**config.mk**
```make
export PLATFORM = asap7
export DESIGN_NAME = axi_llc_sram_req_ctrl
export DESIGN_NICKNAME = d
export VERILOG_FILES = /design/src/rtl/axi_llc_sram_req_ctrl.sv
export SDC_FILE = /design/constraint.sdc
export NUM_CORES = 1
export LEC_CHECK = 0
export BUFFER_PORTS_ARGS = -buffer_cell BUFx2_ASAP7_75t_R
export CORE_MARGIN = 2
export CORE_UTILIZATION = 50
export CORNER = BC
export CTS_BUF_LIST = BUFx4_ASAP7_75t_R
export CTS_CLUSTER_DIAMETER = 30
export DETAILED_ROUTE_END_ITERATION = 10
export GPL_TIMING_DRIVEN = 0
export PLACE_DENSITY = 0.89
export SLEW_MARGIN = 15
export SYNTH_ARGS = -nofsm -noshare
export SYNTH_HDL_FRONTEND = slang
export SYNTH_SLANG_ARGS = --single-unit
```
**constraint.sdc**
```tcl
# times in ps, capacitances in fF
create_clock -name clk_i -period 160 [get_ports clk_i]
set_input_delay 24 -clock clk_i [delete_from_list [all_inputs] [get_ports clk_i]]
set_output_delay 24 -clock clk_i [all_outputs]
set_load 5 [all_outputs]
```
**src/rtl/axi_llc_sram_req_ctrl.sv**
```systemverilog
// axi_llc_sram_req_ctrl
// Request controller in front of an LLC SRAM macro. Forwards a valid/ready
// request stream to the SRAM req/gnt port, tracks read latency with a valid
// shift register and captures read data into a response FIFO. Reads are only
// issued when a FIFO entry is reserved (credit = RspDepth - fifo - inflight).
// Optional feature: define AXI_LLC_SRAM_REQ_CTRL_ERR_CNT_EN to build the
// saturating corrected-error counter; otherwise err_cnt_o is tied to 0.
module axi_llc_sram_req_ctrl #(
    parameter int unsigned AddrWidth   = 10,
    parameter int unsigned DataWidth   = 128,
    parameter int unsigned BeWidth     = DataWidth / 8,
    parameter int unsigned Latency     = 1,
    parameter int unsigned RspDepth    = 4,
    parameter int unsigned ErrCntWidth = 16
) (
    input  logic                   clk_i,
    input  logic                   rst_i,
    input  logic                   req_valid_i,
    output logic                   req_ready_o,
    input  logic                   req_we_i,
    input  logic [AddrWidth-1:0]   req_addr_i,
    input  logic [DataWidth-1:0]   req_wdata_i,
    input  logic [BeWidth-1:0]     req_be_i,
    output logic                   rsp_valid_o,
    input  logic                   rsp_ready_i,
    output logic [DataWidth-1:0]   rsp_rdata_o,
    output logic                   sram_req_o,
    output logic                   sram_we_o,
    output logic [AddrWidth-1:0]   sram_addr_o,
    output logic [DataWidth-1:0]   sram_wdata_o,
    output logic [BeWidth-1:0]     sram_be_o,
    input  logic                   sram_gnt_i,
    input  logic [DataWidth-1:0]   sram_rdata_i,
    input  logic                   sram_single_err_i,
    output logic [ErrCntWidth-1:0] err_cnt_o,
    output logic                   busy_o
);

    localparam int unsigned CntW = $clog2(RspDepth + 1);
    localparam int unsigned PtrW = (RspDepth > 1) ? $clog2(RspDepth) : 1;
    localparam logic [CntW:0]   DepthVal = (CntW + 1)'(RspDepth);
    localparam logic [PtrW-1:0] PtrLast  = PtrW'(RspDepth - 1);

    logic [CntW-1:0]      fifo_cnt_q;
    logic [CntW-1:0]      inflight_q;
    logic [CntW:0]        occupancy;
    logic                 eligible;
    logic                 rd_acc;
    logic                 rd_exit;
    logic                 push;
    logic                 pop;
    logic [Latency-1:0]   vld_q;
    logic [Latency-1:0]   vld_d;
    logic [DataWidth-1:0] mem_q [RspDepth];
    logic [PtrW-1:0]      wptr_q;
    logic [PtrW-1:0]      rptr_q;

    // Credits come from registered state only, so rsp_ready_i never reaches req_ready_o
    assign occupancy = {1'b0, fifo_cnt_q} + {1'b0, inflight_q};
    assign eligible  = req_we_i | (occupancy < DepthVal);

    assign sram_req_o   = req_valid_i & eligible;
    assign req_ready_o  = sram_gnt_i & eligible;
    assign sram_we_o    = req_we_i;
    assign sram_addr_o  = req_addr_i;
    assign sram_wdata_o = req_wdata_i;
    assign sram_be_o    = req_be_i;

    assign rd_acc  = sram_req_o & sram_gnt_i & ~req_we_i;
    assign rd_exit = vld_q[Latency-1];
    assign push    = rd_exit;
    assign pop     = rsp_valid_o & rsp_ready_i;

    assign rsp_valid_o = (fifo_cnt_q != '0);
    assign rsp_rdata_o = rsp_valid_o ? mem_q[rptr_q] : '0;
    assign busy_o      = (inflight_q != '0) | rsp_valid_o;

    // Next state of the read-latency valid shift register
    always_comb begin
        vld_d    = '0;
        vld_d[0] = rd_acc;
        for (int unsigned i = 1; i < Latency; i++) begin
            vld_d[i] = vld_q[i-1];
        end
    end

    // Latency tracking: shift register and in-flight read count
    always_ff @(posedge clk_i or posedge rst_i) begin
        if (rst_i) begin
            vld_q      <= '0;
            inflight_q <= '0;
        end else begin
            vld_q      <= vld_d;
            inflight_q <= inflight_q + CntW'(rd_acc) - CntW'(rd_exit);
        end
    end

    // Response FIFO pointers and fill count, pointers wrap modulo RspDepth
    always_ff @(posedge clk_i or posedge rst_i) begin
        if (rst_i) begin
            wptr_q     <= '0;
            rptr_q     <= '0;
            fifo_cnt_q <= '0;
        end else begin
            if (push) begin
                wptr_q <= (wptr_q == PtrLast) ? '0 : wptr_q + PtrW'(1);
            end
            if (pop) begin
                rptr_q <= (rptr_q == PtrLast) ? '0 : rptr_q + PtrW'(1);
            end
            if (push && !pop) begin
                fifo_cnt_q <= fifo_cnt_q + CntW'(1);
            end else if (!push && pop) begin
                fifo_cnt_q <= fifo_cnt_q - CntW'(1);
            end
        end
    end

    // Response FIFO storage; contents are masked at the output while empty
    always_ff @(posedge clk_i) begin
        if (push) begin
            mem_q[wptr_q] <= sram_rdata_i;
        end
    end

`ifdef AXI_LLC_SRAM_REQ_CTRL_ERR_CNT_EN
    logic [ErrCntWidth-1:0] err_cnt_q;

    // Saturating count of corrected-error pulses, cleared only by reset
    always_ff @(posedge clk_i or posedge rst_i) begin
        if (rst_i) begin
            err_cnt_q <= '0;
        end else if (sram_single_err_i && (err_cnt_q != '1)) begin
            err_cnt_q <= err_cnt_q + ErrCntWidth'(1);
        end
    end

    assign err_cnt_o = err_cnt_q;
`else
    logic unused_err;
    assign unused_err = sram_single_err_i;
    assign err_cnt_o  = '0;
`endif

    // Credit scheme must keep reserved storage within the FIFO depth
    assert property (@(posedge clk_i) disable iff (rst_i) occupancy <= DepthVal);

endmodule

```
==> results of run 1 <==
-- worst max-delay path, stage by stage, from the launching register on --
cell	delay [ps]
DFFASRHQNx1	47
BUFx6f	20
BUFx12f	18
BUFx6f	23
NAND2x1	13
OA211x2	21
OA21x2	16
BUFx2	19
-- metal layers --
metal | wire length, um | track usage, % | vias to the layer above
M1 | - | - | 11400
M2 | 3290 | 26.1 | 15700
M3 | 5330 | 27.9 | 2661
M4 | 1470 | 4.31 | 599
M5 | 660 | 4.46 | 6
M6 | 5 | 0 | 2
M7 | 4 | 0.0534 | -
-- flip-flops by register name, indices dropped and copies added (netlist names) --
register    count
rptr_q          2
push            1
wptr_q          2
fifo_cnt_q      3
mem_q         512
inflight_q      3
-- through the flow --
stage | instances | hold WS, ps | setup WS (ps) | cell area, um2 | TNS [ps]
6_report | 4283 | 7.37 | -137 | 462 | -32760
5_1_grt | 4283 | 1.64 | -148 | 462 | -36845
4_1_cts | 4264 | 1.34 | -137 | 456 | -32679
3_5_place_dp | 3589 | 40.0 | -51.8 | 400 | -21336
3_3_place_gp | 3589 | 39.7 | -51.7 | 400 | -20386
2_1_floorplan | 2923 | 23.6 | -10.8 | 362 | -5133
-- power by group --
group	internal [mW]	leakage, nW	switching, mW
clock	1.87	10.2	1.84
combinational	8.53	200	7.56
sequential	8.90	83.3	1.74
total	19.3	293	11.2
-- layout make-up --
type / instances / area [um2]
Clock buffer: 124 / 12.7
Sequential cell: 523 / 153
Tie cell: 27 / 1.18
Tap cell: 246 / 7.17
Clock inverter: 21 / 1.30
Timing Repair Buffer: 969 / 75.9
Buffer: 390 / 37.4
Fill cell: 3104 / 243
Inverter: 271 / 12.0
Multi-Input combinational cell: 1712 / 161
-- worst max path at each step --
stage	start	to	slack [ps]	cells past startpoint
floorplan	rptr_q[0]	rsp_rdata_o[122]	-11	6
global route	rptr_q[0]	rsp_rdata_o[77]	-148	7
finish	rptr_q[0]	rsp_rdata_o[109]	-137	7
CTS	rptr_q[0]	rsp_rdata_o[71]	-137	7
global placement	fifo_cnt_q[2]	rsp_rdata_o[93]	-52	6
detailed placement	fifo_cnt_q[2]	rsp_rdata_o[93]	-52	6
-- synthesized netlist by cell type (all sizes together) (2+ instances only) --
master	number	area share, %
AND3	9	0.22
OR3	3	0.074
DFFHQN	512	42
AND2	5	0.12
AND4	2	0.057
OA21	130	3.7
XNOR2	6	0.27
DFFASRHQN	11	1.2
AO21	514	13
NOR2	516	13
OAI21	3	0.098
OA211	257	8.4
BUF	390	8.7
INV	271	3.3
NAND2	258	6.3
-- logic make-up after synthesis --
group / synth area share, %
AOI/OAI and AO/OA: 24.9
and+or+nand+nor: 19.6
buffers and inverters: 12.1
DFF: 43.0
xor gates and xnor gates: 0.319
other: 0.0245
adders and majority gates: 0.0368
-- repair_timing --
action,in CTS,in global routing
hold endpoints to repair,531,0
gates resized for setup,121,128
hold buffers,526,0
cloned,2,4
pin swaps,0,9
setup buffers,2,15
endpoints found under the setup margin,635,649
==> impl_results.md, run 1 <==
* Leakage power at 293 nW
* Pwr Density at 66,000 mW/mm2
* Period utilisation layout at 185%
* Row count at 98
* Full die area at 944 um2
* First-pass GRT wire length at 15,600 um
* Worst reg2reg startpoint: push
* Clock Pin Slew Worst Setup and Hold Paths at 14 ps
* CTS tree: done
* Post-synth cell types at 33
* Overflow after GRT at 0
* HP Class: in -> async
* Warnings from Yosys at 1
* Initial Util at approximately half
* Post-layout util at 65.5%
* Status: complete, but fails checks
* Area growth, synth to finish at 29.3%
* Cells after Synth at 2,898
* Peak VDD IR at 30.2 mV
* H-Tree Depth at 3
* Least-Margin Pin Slew at between 40 and 50 ps
* CP startpoint kind: flop
* Core box area at 704 um2
* Async SR Flop Fraction at under 10%
* Chip width at slightly above 30 um
* Wire per inst at 2.51 um
* Mean post-synth cell area at ~0.12 um2
* Initial DRC count at between 500 and 600
* Fin crit period at 297 ps
* Post-synthesis sequential area ratio at 43.0%
* Commonest cells after routing, fill and taps aside: BUFx2, NOR2x1, AO21x1
* Maxcap violations at 0
* Clock buffer count from CTS at 89
* Vias at 30,400
* RSZ-0062 raised after global routing: true
* Placer's final routability congestion estimate at 0.572
* Worst EP required at between 100 and 150 ps
* Top_reg_cell synth: DFFHQNx1
* ANT nets after route at 0
* Routed vias/inst at 7.10
* I/O Buffers at 420
* Initial DRT Pass Iterations at 7
* Pin count of the biggest net entering global routing at 13
* Failing checks: setup timing
* Synth Register Bits at 523
* Worst Path Arrival at ~270 ps
* Setup crit end kind: primary output
* CTS root buf: BUFx4
* Crit Path Class: reg -> out
* # IOs at 592
* Maximum fanout along the worst path at 10
* Critical R2R Capture: mem_q[2][62]
* Commonest non-fill, non-tap cell in the layout: BUFx2
* Slew headroom at 84.7%
* Detailed placement HPWL at roughly 7000 um
* Clock buffer depth at 3
* Reg2Reg Depth at 6
* Clk_skew at 5.71 ps
* CTS Sinks at approximately 520
* Achievable Freq at between 3000 and 4000 MHz
* Drt drc at 0
* Final wirelength at 10,800 um
* Share of layout cells above drive strength 1 at ~47%
* Final setup fails at 635
* Diode count at 0
* Final Hold Vio Count at 0
* Net count, final at 4,272
* Final worst setup slack at -137 ps
* FF-to-FF setup slack at -41 ps
* Power, Total at ~30 mW
* Vias in the first global route at between 20,000 and 30,000
* GRT Total Usage at 12.9%
* Clk Latency, worst-skew pair at 80 ps
* Die H at a little over 30 um
* Synth Cell Area at 357 um2
* Max-slew violation count at 0
(Power assumes the default switching activity.)
==> inputs of run 2 (changes only) <==
--- a/config.mk
+++ b/config.mk
@@ -13,7 +13,7 @@
 export CTS_CLUSTER_DIAMETER = 30
 export DETAILED_ROUTE_END_ITERATION = 10
 export GPL_TIMING_DRIVEN = 0
-export PLACE_DENSITY = 0.89
+export PLACE_DENSITY = 0.86
 export SLEW_MARGIN = 15
 export SYNTH_ARGS = -nofsm -noshare
 export SYNTH_HDL_FRONTEND = slang
==> constraint.sdc (replaced) <==
# times in ps, capacitances in fF
create_clock -name clk_i -period 290 [get_ports clk_i]
set_input_delay 43.5 -clock clk_i [delete_from_list [all_inputs] [get_ports clk_i]]
set_output_delay 43.5 -clock clk_i [all_outputs]
set_load 5 [all_outputs]
==> run 2 against run 1 <==
Compared with the run above: the run still ends with setup timing unresolved; critical path type unchanged; flip-flop and latch count did not move; critical endpoint is now rsp_rdata_o[51]; worst setup slack better by 120 ps; global-route usage down 0.56 points; wire length shrank 5.0%; sequential share of layout area is 1.0 points higher; via count shrank 3.4%.
==> impl_results.md, run 2 (synthesis gave the netlist of run 1 again) <==
* Status: complete, but fails checks
* Failing checks: setup timing
* Flop pwr share at 35.7% (+0.7 points)
* HP Class: in -> reg
* Critical path cell sequence: BUFx6f, BUFx12f, BUFx6f, NAND2x1, OA211x2, OA21x2, BUFx2
* Row count at 98 (unchanged)
* Reg2Reg Depth at 7 (+1)
* Worst EP required at 247 ps (+110 ps)
* Detailed placement HPWL at 6940 um (-1.0%)
* Power, Total at 16.4 mW (-46%)
* GRT Total Usage at 12.4% (-0.56 points)
* Number of flip-flops in the largest register at 512 (unchanged)
* Pin count of the biggest net entering global routing at 15 (+2)
* DP Area at 396 um2 (-1.0%)
* Maxcap violations at 0 (unchanged)
* Internal power at 10.4 mW (-46%)
* Top Registers: mem_q x512, fifo_cnt_q x3, inflight_q x3
* Initial Util at 50.7% (unchanged)
* Sw frac at 36.6% (about the same)
* Clock power share at 12.9% (+0.7 points)
* Critical R2R Capture: mem_q[2][77]
* Full die area at 944 um2 (unchanged)
* Core box area at 704 um2 (unchanged)
* Initial DRC count at 501 (-15%)
* Drt drc at 0 (unchanged)
* Final setup fails at 130 (-80%)
* # IOs at 592 (unchanged)
* Commonest non-fill, non-tap cell in the layout: BUFx2
* Overflow after GRT at 0 (unchanged)
* Final Instance Area at 448 um2 (-3.0%)
* Net count, final at 4,163 (-2.6%)
* Wire per inst at 2.45 um (-2.6%)
* Crit Path Class: reg -> out
* Clock buffer depth at 3 (unchanged)
* Clock buffer count from CTS at 91 (+2.2%)
* Initial DRT Pass Iterations at 4 (-3)
* Vias at 29,300 (-3.4%)
* Commonest cells after routing, fill and taps aside: BUFx2, NOR2x1, AO21x1
* CP top delay family: buffers and inverters
* Chip width at 30.7 um (unchanged)
* Sw power at 6.01 mW (-46%)
* Worst setup path startpoint: rptr_q[0]
* CTS Sinks at 523 (unchanged)
* Final wirelength at 10,200 um (-5.0%)
* Die H at 30.7 um (unchanged)
* Area growth, synth to finish at 25.5%
* Least-Margin Pin Slew at 50.7 ps (+1.61 ps)
* Comb power frac at 51.4% (-1.4 points)
* Vias in the first global route at 27,000 (-3.9%)
* Leakage power at 281 nW (-4.2%)
* Period utilisation layout at 107%
* Clk_skew at 5.40 ps (-0.310 ps)
* Post-Place Setup Slack at 34.2 ps (+86.1 ps)
* Maximum fanout along the worst path at 10 (unchanged)
* Slowest stage delay, CP at 44 ps (-4 ps)
* Achievable Freq at 3210 MHz
* Cell mode on critical path: BUFx6f
* Placer's final routability congestion estimate at 0.575 (+0.37%)
* Top reg by flops: mem_q
* Slowest stage cell, crit path: DFFASRHQNx1
* First-pass GRT wire length at 14,900 um (-4.1%)
* Worst min-delay path startpoint: sram_rdata_i[59]
* I/O Buffers at 420 (unchanged)
* Fin crit period at 311 ps
* ANT nets after route at 0 (unchanged)
* Inst Count DP at 3,589 (unchanged)
* Final Instance Count excl. Fillers at 4,179 (-2.4%)
* Worst reg2reg startpoint: push
* Pwr Density at 36,600 mW/mm2 (-45%)
* Clk Latency, worst-skew pair at 79 ps (about the same)
* Clock Pin Slew Worst Setup and Hold Paths at 14 ps (about the same)
* Worst hold stages at 4
* CTS root buf: BUFx4
* Routed vias/inst at 7.02 (-1.0%)
* H-Tree Depth at 3 (unchanged)
* Share of layout cells above drive strength 1 at 45.9% (-1.5 points)
* WHS Endpoint: mem_q[1][59]
* CTS tree: done
* Diode count at 0 (unchanged)
* FF-to-FF setup slack at 75 ps (+116 ps)
* Buf/Inv on CP at 4 (unchanged)
* CP startpoint kind: flop
* Worst Path Arrival at 268 ps (-5 ps)
* Peak VDD IR at 14.6 mV (-52%)
* Final Hold Vio Count at 0 (unchanged)
* Final worst setup slack at -21.5 ps (+115 ps)
* RSZ-0062 raised after global routing: true
* Setup crit end kind: primary output
* Post-layout util at 63.6% (-1.9 points)
* Max-slew violation count at 0 (unchanged)
* Slew headroom at 84.2% (-0.50 points)
[run 2: cell types whose count changed in the layout (fill, tap and decap cells not counted)]
cell	previous run	this run
BUFx12f	23	9
BUFx2	1117	1065
BUFx3	80	83
BUFx4	124	131
BUFx6f	92	44
INVx3	1	2
INVx4	3	2
NOR2x1	513	516
NOR2x2	3	0
[run 2: worst max-delay path by stage]
stage / end / slack, ps / cells after the start
2_1_floorplan: rsp_rdata_o[118] / 86 / 5
3_3_place_gp: rsp_rdata_o[92] / 36 / 6
3_5_place_dp: rsp_rdata_o[92] / 34 / 6
4_1_cts: rsp_rdata_o[51] / -25 / 7
5_1_grt: rsp_rdata_o[90] / -34 / 7
6_report: rsp_rdata_o[51] / -21 / 7
[run 2: metrics by stage]
stage	hold WS, ps	TNS [ps]
after floorplan	43.1	0
after global placement	49.0	0
after detailed placement	48.9	0
after CTS	0.00158	-2774
after global routing	0.00992	-3863
final	5.92	-2188
[run 2: power by group through the flow]
stage               clock network [mW]  registers, mW  logic [mW]
floorplan                            0           5.86        6.21
global placement                     0           5.92        7.57
detailed placement                   0           5.93        7.62
CTS                               2.11           5.85        8.26
global route                      2.21           5.92        8.73
finish                            2.11           5.86        8.42
[run 2: cell type report]
type / instances / area (um2)
fillers: 3286 / 256
tie cells: 27 / 1.18
multi-input cells: 1712 / 160
flip-flops and latches: 523 / 153
repair buffers: 858 / 64.3
plain buffers: 390 / 34.9
clock buffers: 131 / 13.4
well taps: 246 / 7.17
clock inverters: 21 / 1.28
inverters: 271 / 12.0
[run 2: worst reg2reg max path, stage delays in order (launching register included)]
cell	delay (ps)
DFFASRHQNx1	52
INVx2	17
AND3x1	21
BUFx2	17
BUFx3	27
BUFx2	37
AO21x1	20
BUFx2	13
[run 2: repair_timing]
action,CTS,global route
setup buffers,3,8
gates cloned,4,0
hold endpoints to repair,525,102
pin swaps,4,5
gates resized for setup,163,31
hold buffers,380,43
setup endpoints to repair,129,131
[run 2: routing by layer]
layer  wire, um  global-route usage, %
M2         3360                   26.5
M4         1370                   3.99
M3         4890                   25.5
M5          613                   4.39
M6            0                      0
M7            0                      0
==> inputs of run 3 (changes only) <==
--- a/config.mk
+++ b/config.mk
@@ -5,7 +5,7 @@
 export SDC_FILE = /design/constraint.sdc
 export NUM_CORES = 1
 export LEC_CHECK = 0
-export BUFFER_PORTS_ARGS = -buffer_cell BUFx2_ASAP7_75t_R
+export BUFFER_PORTS_ARGS = -buffer_cell BUFx3_ASAP7_75t_R
 export CORE_MARGIN = 2
 export CORE_UTILIZATION = 50
 export CORNER = BC
==> run 3 against run 2 <==
Compared with the run above: flip-flop and latch count did not move; the run still ends with setup timing unresolved; combinational power grew 4.3%; final cell count is 0.26% lower; global-route usage fell by 0.17 points; largest power group unchanged; worst setup slack improved by 2.3 ps; worst hold slack got worse by 1.1 ps; via count down 0.15%; wire length fell by 0.71%.
==> impl_results.md, run 3 (synthesis gave the netlist of run 1 again) <==
* Status: complete, but fails checks
* Failing checks: setup timing
* CP startpoint kind: flop
* Final wirelength at 10,200 um (-0.71%)
* Worst hold stages at 4 (unchanged)
* Clk_skew at 5.21 ps (-0.185 ps)
* Clock buffer count from CTS at 90 (-1.1%)
* HP Class: in -> reg
* CTS root buf: BUFx4
* Detailed placement HPWL at 6940 um (about the same)
* Achievable Freq at 3230 MHz (+0.75%)
* Slew headroom at 84.8% (+0.64 points)
* Peak VDD IR at 14.3 mV (-1.7%)
* CTS Sinks at 523 (unchanged)
* Maxcap violations at 0 (unchanged)
* Worst min-delay path startpoint: sram_rdata_i[15]
* RSZ-0062 raised after global routing: true
* Inst Count DP at 3,589 (unchanged)
* Crit Path Class: reg -> out
* Leakage power at 292 nW (+3.9%)
* Least-Margin Pin Slew at 48.6 ps (-2.04 ps)
* Final setup fails at 128 (-1.5%)
* Row count at 98 (unchanged)
* Clock buffer depth at 3 (unchanged)
* Core box area at 704 um2 (unchanged)
* # IOs at 592 (unchanged)
* Placer's final routability congestion estimate at 0.575 (+0.10%)
* Grt M2 use at 25.9% (-0.68 points)
* TNS Setup at -2018 ps (+170 ps)
* Top Registers: mem_q x512, fifo_cnt_q x3, inflight_q x3
* Vias in the first global route at 26,700 (-0.84%)
* Final Instance Area at 455 um2 (+1.6%)
* Share of layout cells above drive strength 1 at 45.8% (-0.15 points)
* Vias at 29,300 (-0.15%)
* Pin count of the biggest net entering global routing at 13 (-2)
* Worst reg2reg startpoint: push
* Post-layout util at 64.6% (+1.0 points)
* M4 GRT Util at 4.09% (+0.10 points)
* Area growth, synth to finish at 27.5%
* I/O Buffers at 420 (unchanged)
* Maximum fanout along the worst path at 10 (unchanged)
* Worst Path Arrival at 266 ps (-2 ps)
* Net count, final at 4,161 (-0.048%)
* Pwr Density at 36,700 mW/mm2 (+0.19%)
* Fillers at 3,323 (+1.1%)
* Final worst setup slack at -19.2 ps (+2.33 ps)
* Die H at 30.7 um (unchanged)
* H-Tree Depth at 3 (unchanged)
* CTS tree: done
* Final Hold Vio Count at 0 (unchanged)
* Initial Util at 50.7% (unchanged)
* DP Area at 402 um2 (+1.5%)
* Number of flip-flops in the largest register at 512 (unchanged)
* Period utilisation layout at 107% (-0.80 points)
* Final Instance Count excl. Fillers at 4,168 (-0.26%)
* Full die area at 944 um2 (unchanged)
* Overflow after GRT at 0 (unchanged)
* Top reg by flops: mem_q
* Routed vias/inst at 7.03 (+0.12%)
* Max-slew violation count at 0 (unchanged)
* Initial DRT Pass Iterations at 4 (unchanged)
* Drt drc at 0 (unchanged)
* Clock Pin Slew Worst Setup and Hold Paths at 13 ps (about the same)
* Worst setup path startpoint: rptr_q[0]
* Critical R2R Capture: mem_q[2][44]
* FF-to-FF setup slack at 75 ps (about the same)
* ANT nets after route at 0 (unchanged)
* GRT busiest layer: M2
* GRT Total Usage at 12.2% (-0.17 points)
* Wire per inst at 2.44 um (-0.45%)
* Fin crit period at 309 ps (-2.33 ps)
* WHS Endpoint: mem_q[0][15]
* Chip width at 30.7 um (unchanged)
* Commonest non-fill, non-tap cell in the layout: BUFx2
* Diode count at 0 (unchanged)
* Setup crit end kind: primary output
* Clk Latency, worst-skew pair at 79 ps (about the same)
* First-pass GRT wire length at 14,700 um (-1.5%)
* Initial DRC count at 545 (+8.8%)
* Worst EP required at 247 ps (about the same)
* Commonest cells after routing, fill and taps aside: BUFx2, NOR2x1, AO21x1
* Reg2Reg Depth at 7 (unchanged)
* M3 Track Usage GR at 25.3% (-0.20 points)
## run 3: changes by cell type in the layout (fill, tap and decap cells not counted)
cell and change:
BUFx2 -388, BUFx3 +354, BUFx6f +34, INVx2 -7, BUFx4f -4, BUFx12f +3, BUFx4 -3, INVx3 +1
INVx4 -1
## run 3: timing repair
| item | CTS | global route |
|---|---|---|
| pin swaps | 6 | 3 |
| hold buffers | 400 | 28 |
| setup buffers | 1 | 3 |
| setup endpoints to repair | 129 | 129 |
| gates resized for setup | 142 | 97 |
| hold endpoints to repair | 525 | 65 |
| cloned | 1 | 4 |
## run 3: worst max-delay path, cell delays in order, from the launching register on
cell and delay (ps):
DFFASRHQNx1 43, BUFx6f 19, BUFx6f 17, BUFx2 30
NAND2x1 9, OA211x2 26, OA21x2 18, BUFx3 17
## run 3: metal layers
metal / vias to the layer above / wire length (um)
M1: 11200 / -
M2: 15200 / 3300
M3: 2427 / 4870
M4: 540 / 1370
M5: 0 / 621
M6: 0 / 0
M7: - / 0
## run 3: stage by stage
step / setup WS, ps / hold WS [ps] / power (mW)
after floorplan: 86.4 / 43.1 / 12.1
after global placement: 38.0 / 49.0 / 13.7
after detailed placement: 37.6 / 48.8 / 13.8
after CTS: -20.1 / 0.0177 / 16.3
after global routing: -28.8 / 0.0907 / 17.2
final: -19.2 / 4.82 / 16.7
## run 3: layout make-up
cell class                 count  area, um2  share of cell area, %
timing repair buffer         857       71.3                   15.7
clock inverter                14      0.875                  0.192
clock buffer                 128       13.1                   2.87
multi-input combinational   1712        160                   35.2
inverter                     271       12.0                   2.63
sequential                   523        153                   33.7
tie                           27       1.18                  0.259
buffer                       390       35.9                   7.88
tap                          246       7.17                   1.58
## run 3: worst max path at each step
stage,end,cells past startpoint
after CTS,rsp_rdata_o[51],7
after global routing,rsp_rdata_o[43],8
after detailed placement,rsp_rdata_o[92],6
after global placement,rsp_rdata_o[92],6
after floorplan,rsp_rdata_o[118],5
final,rsp_rdata_o[16],7
## run 3: power breakdown
part / total [mW] / switching, mW / internal [mW] / leakage, nW
sequential: 5.85 / 0.941 / 4.91 / 83.3
combinational: 8.78 / 4.09 / 4.69 / 199
clock: 2.05 / 0.997 / 1.05 / 10.3
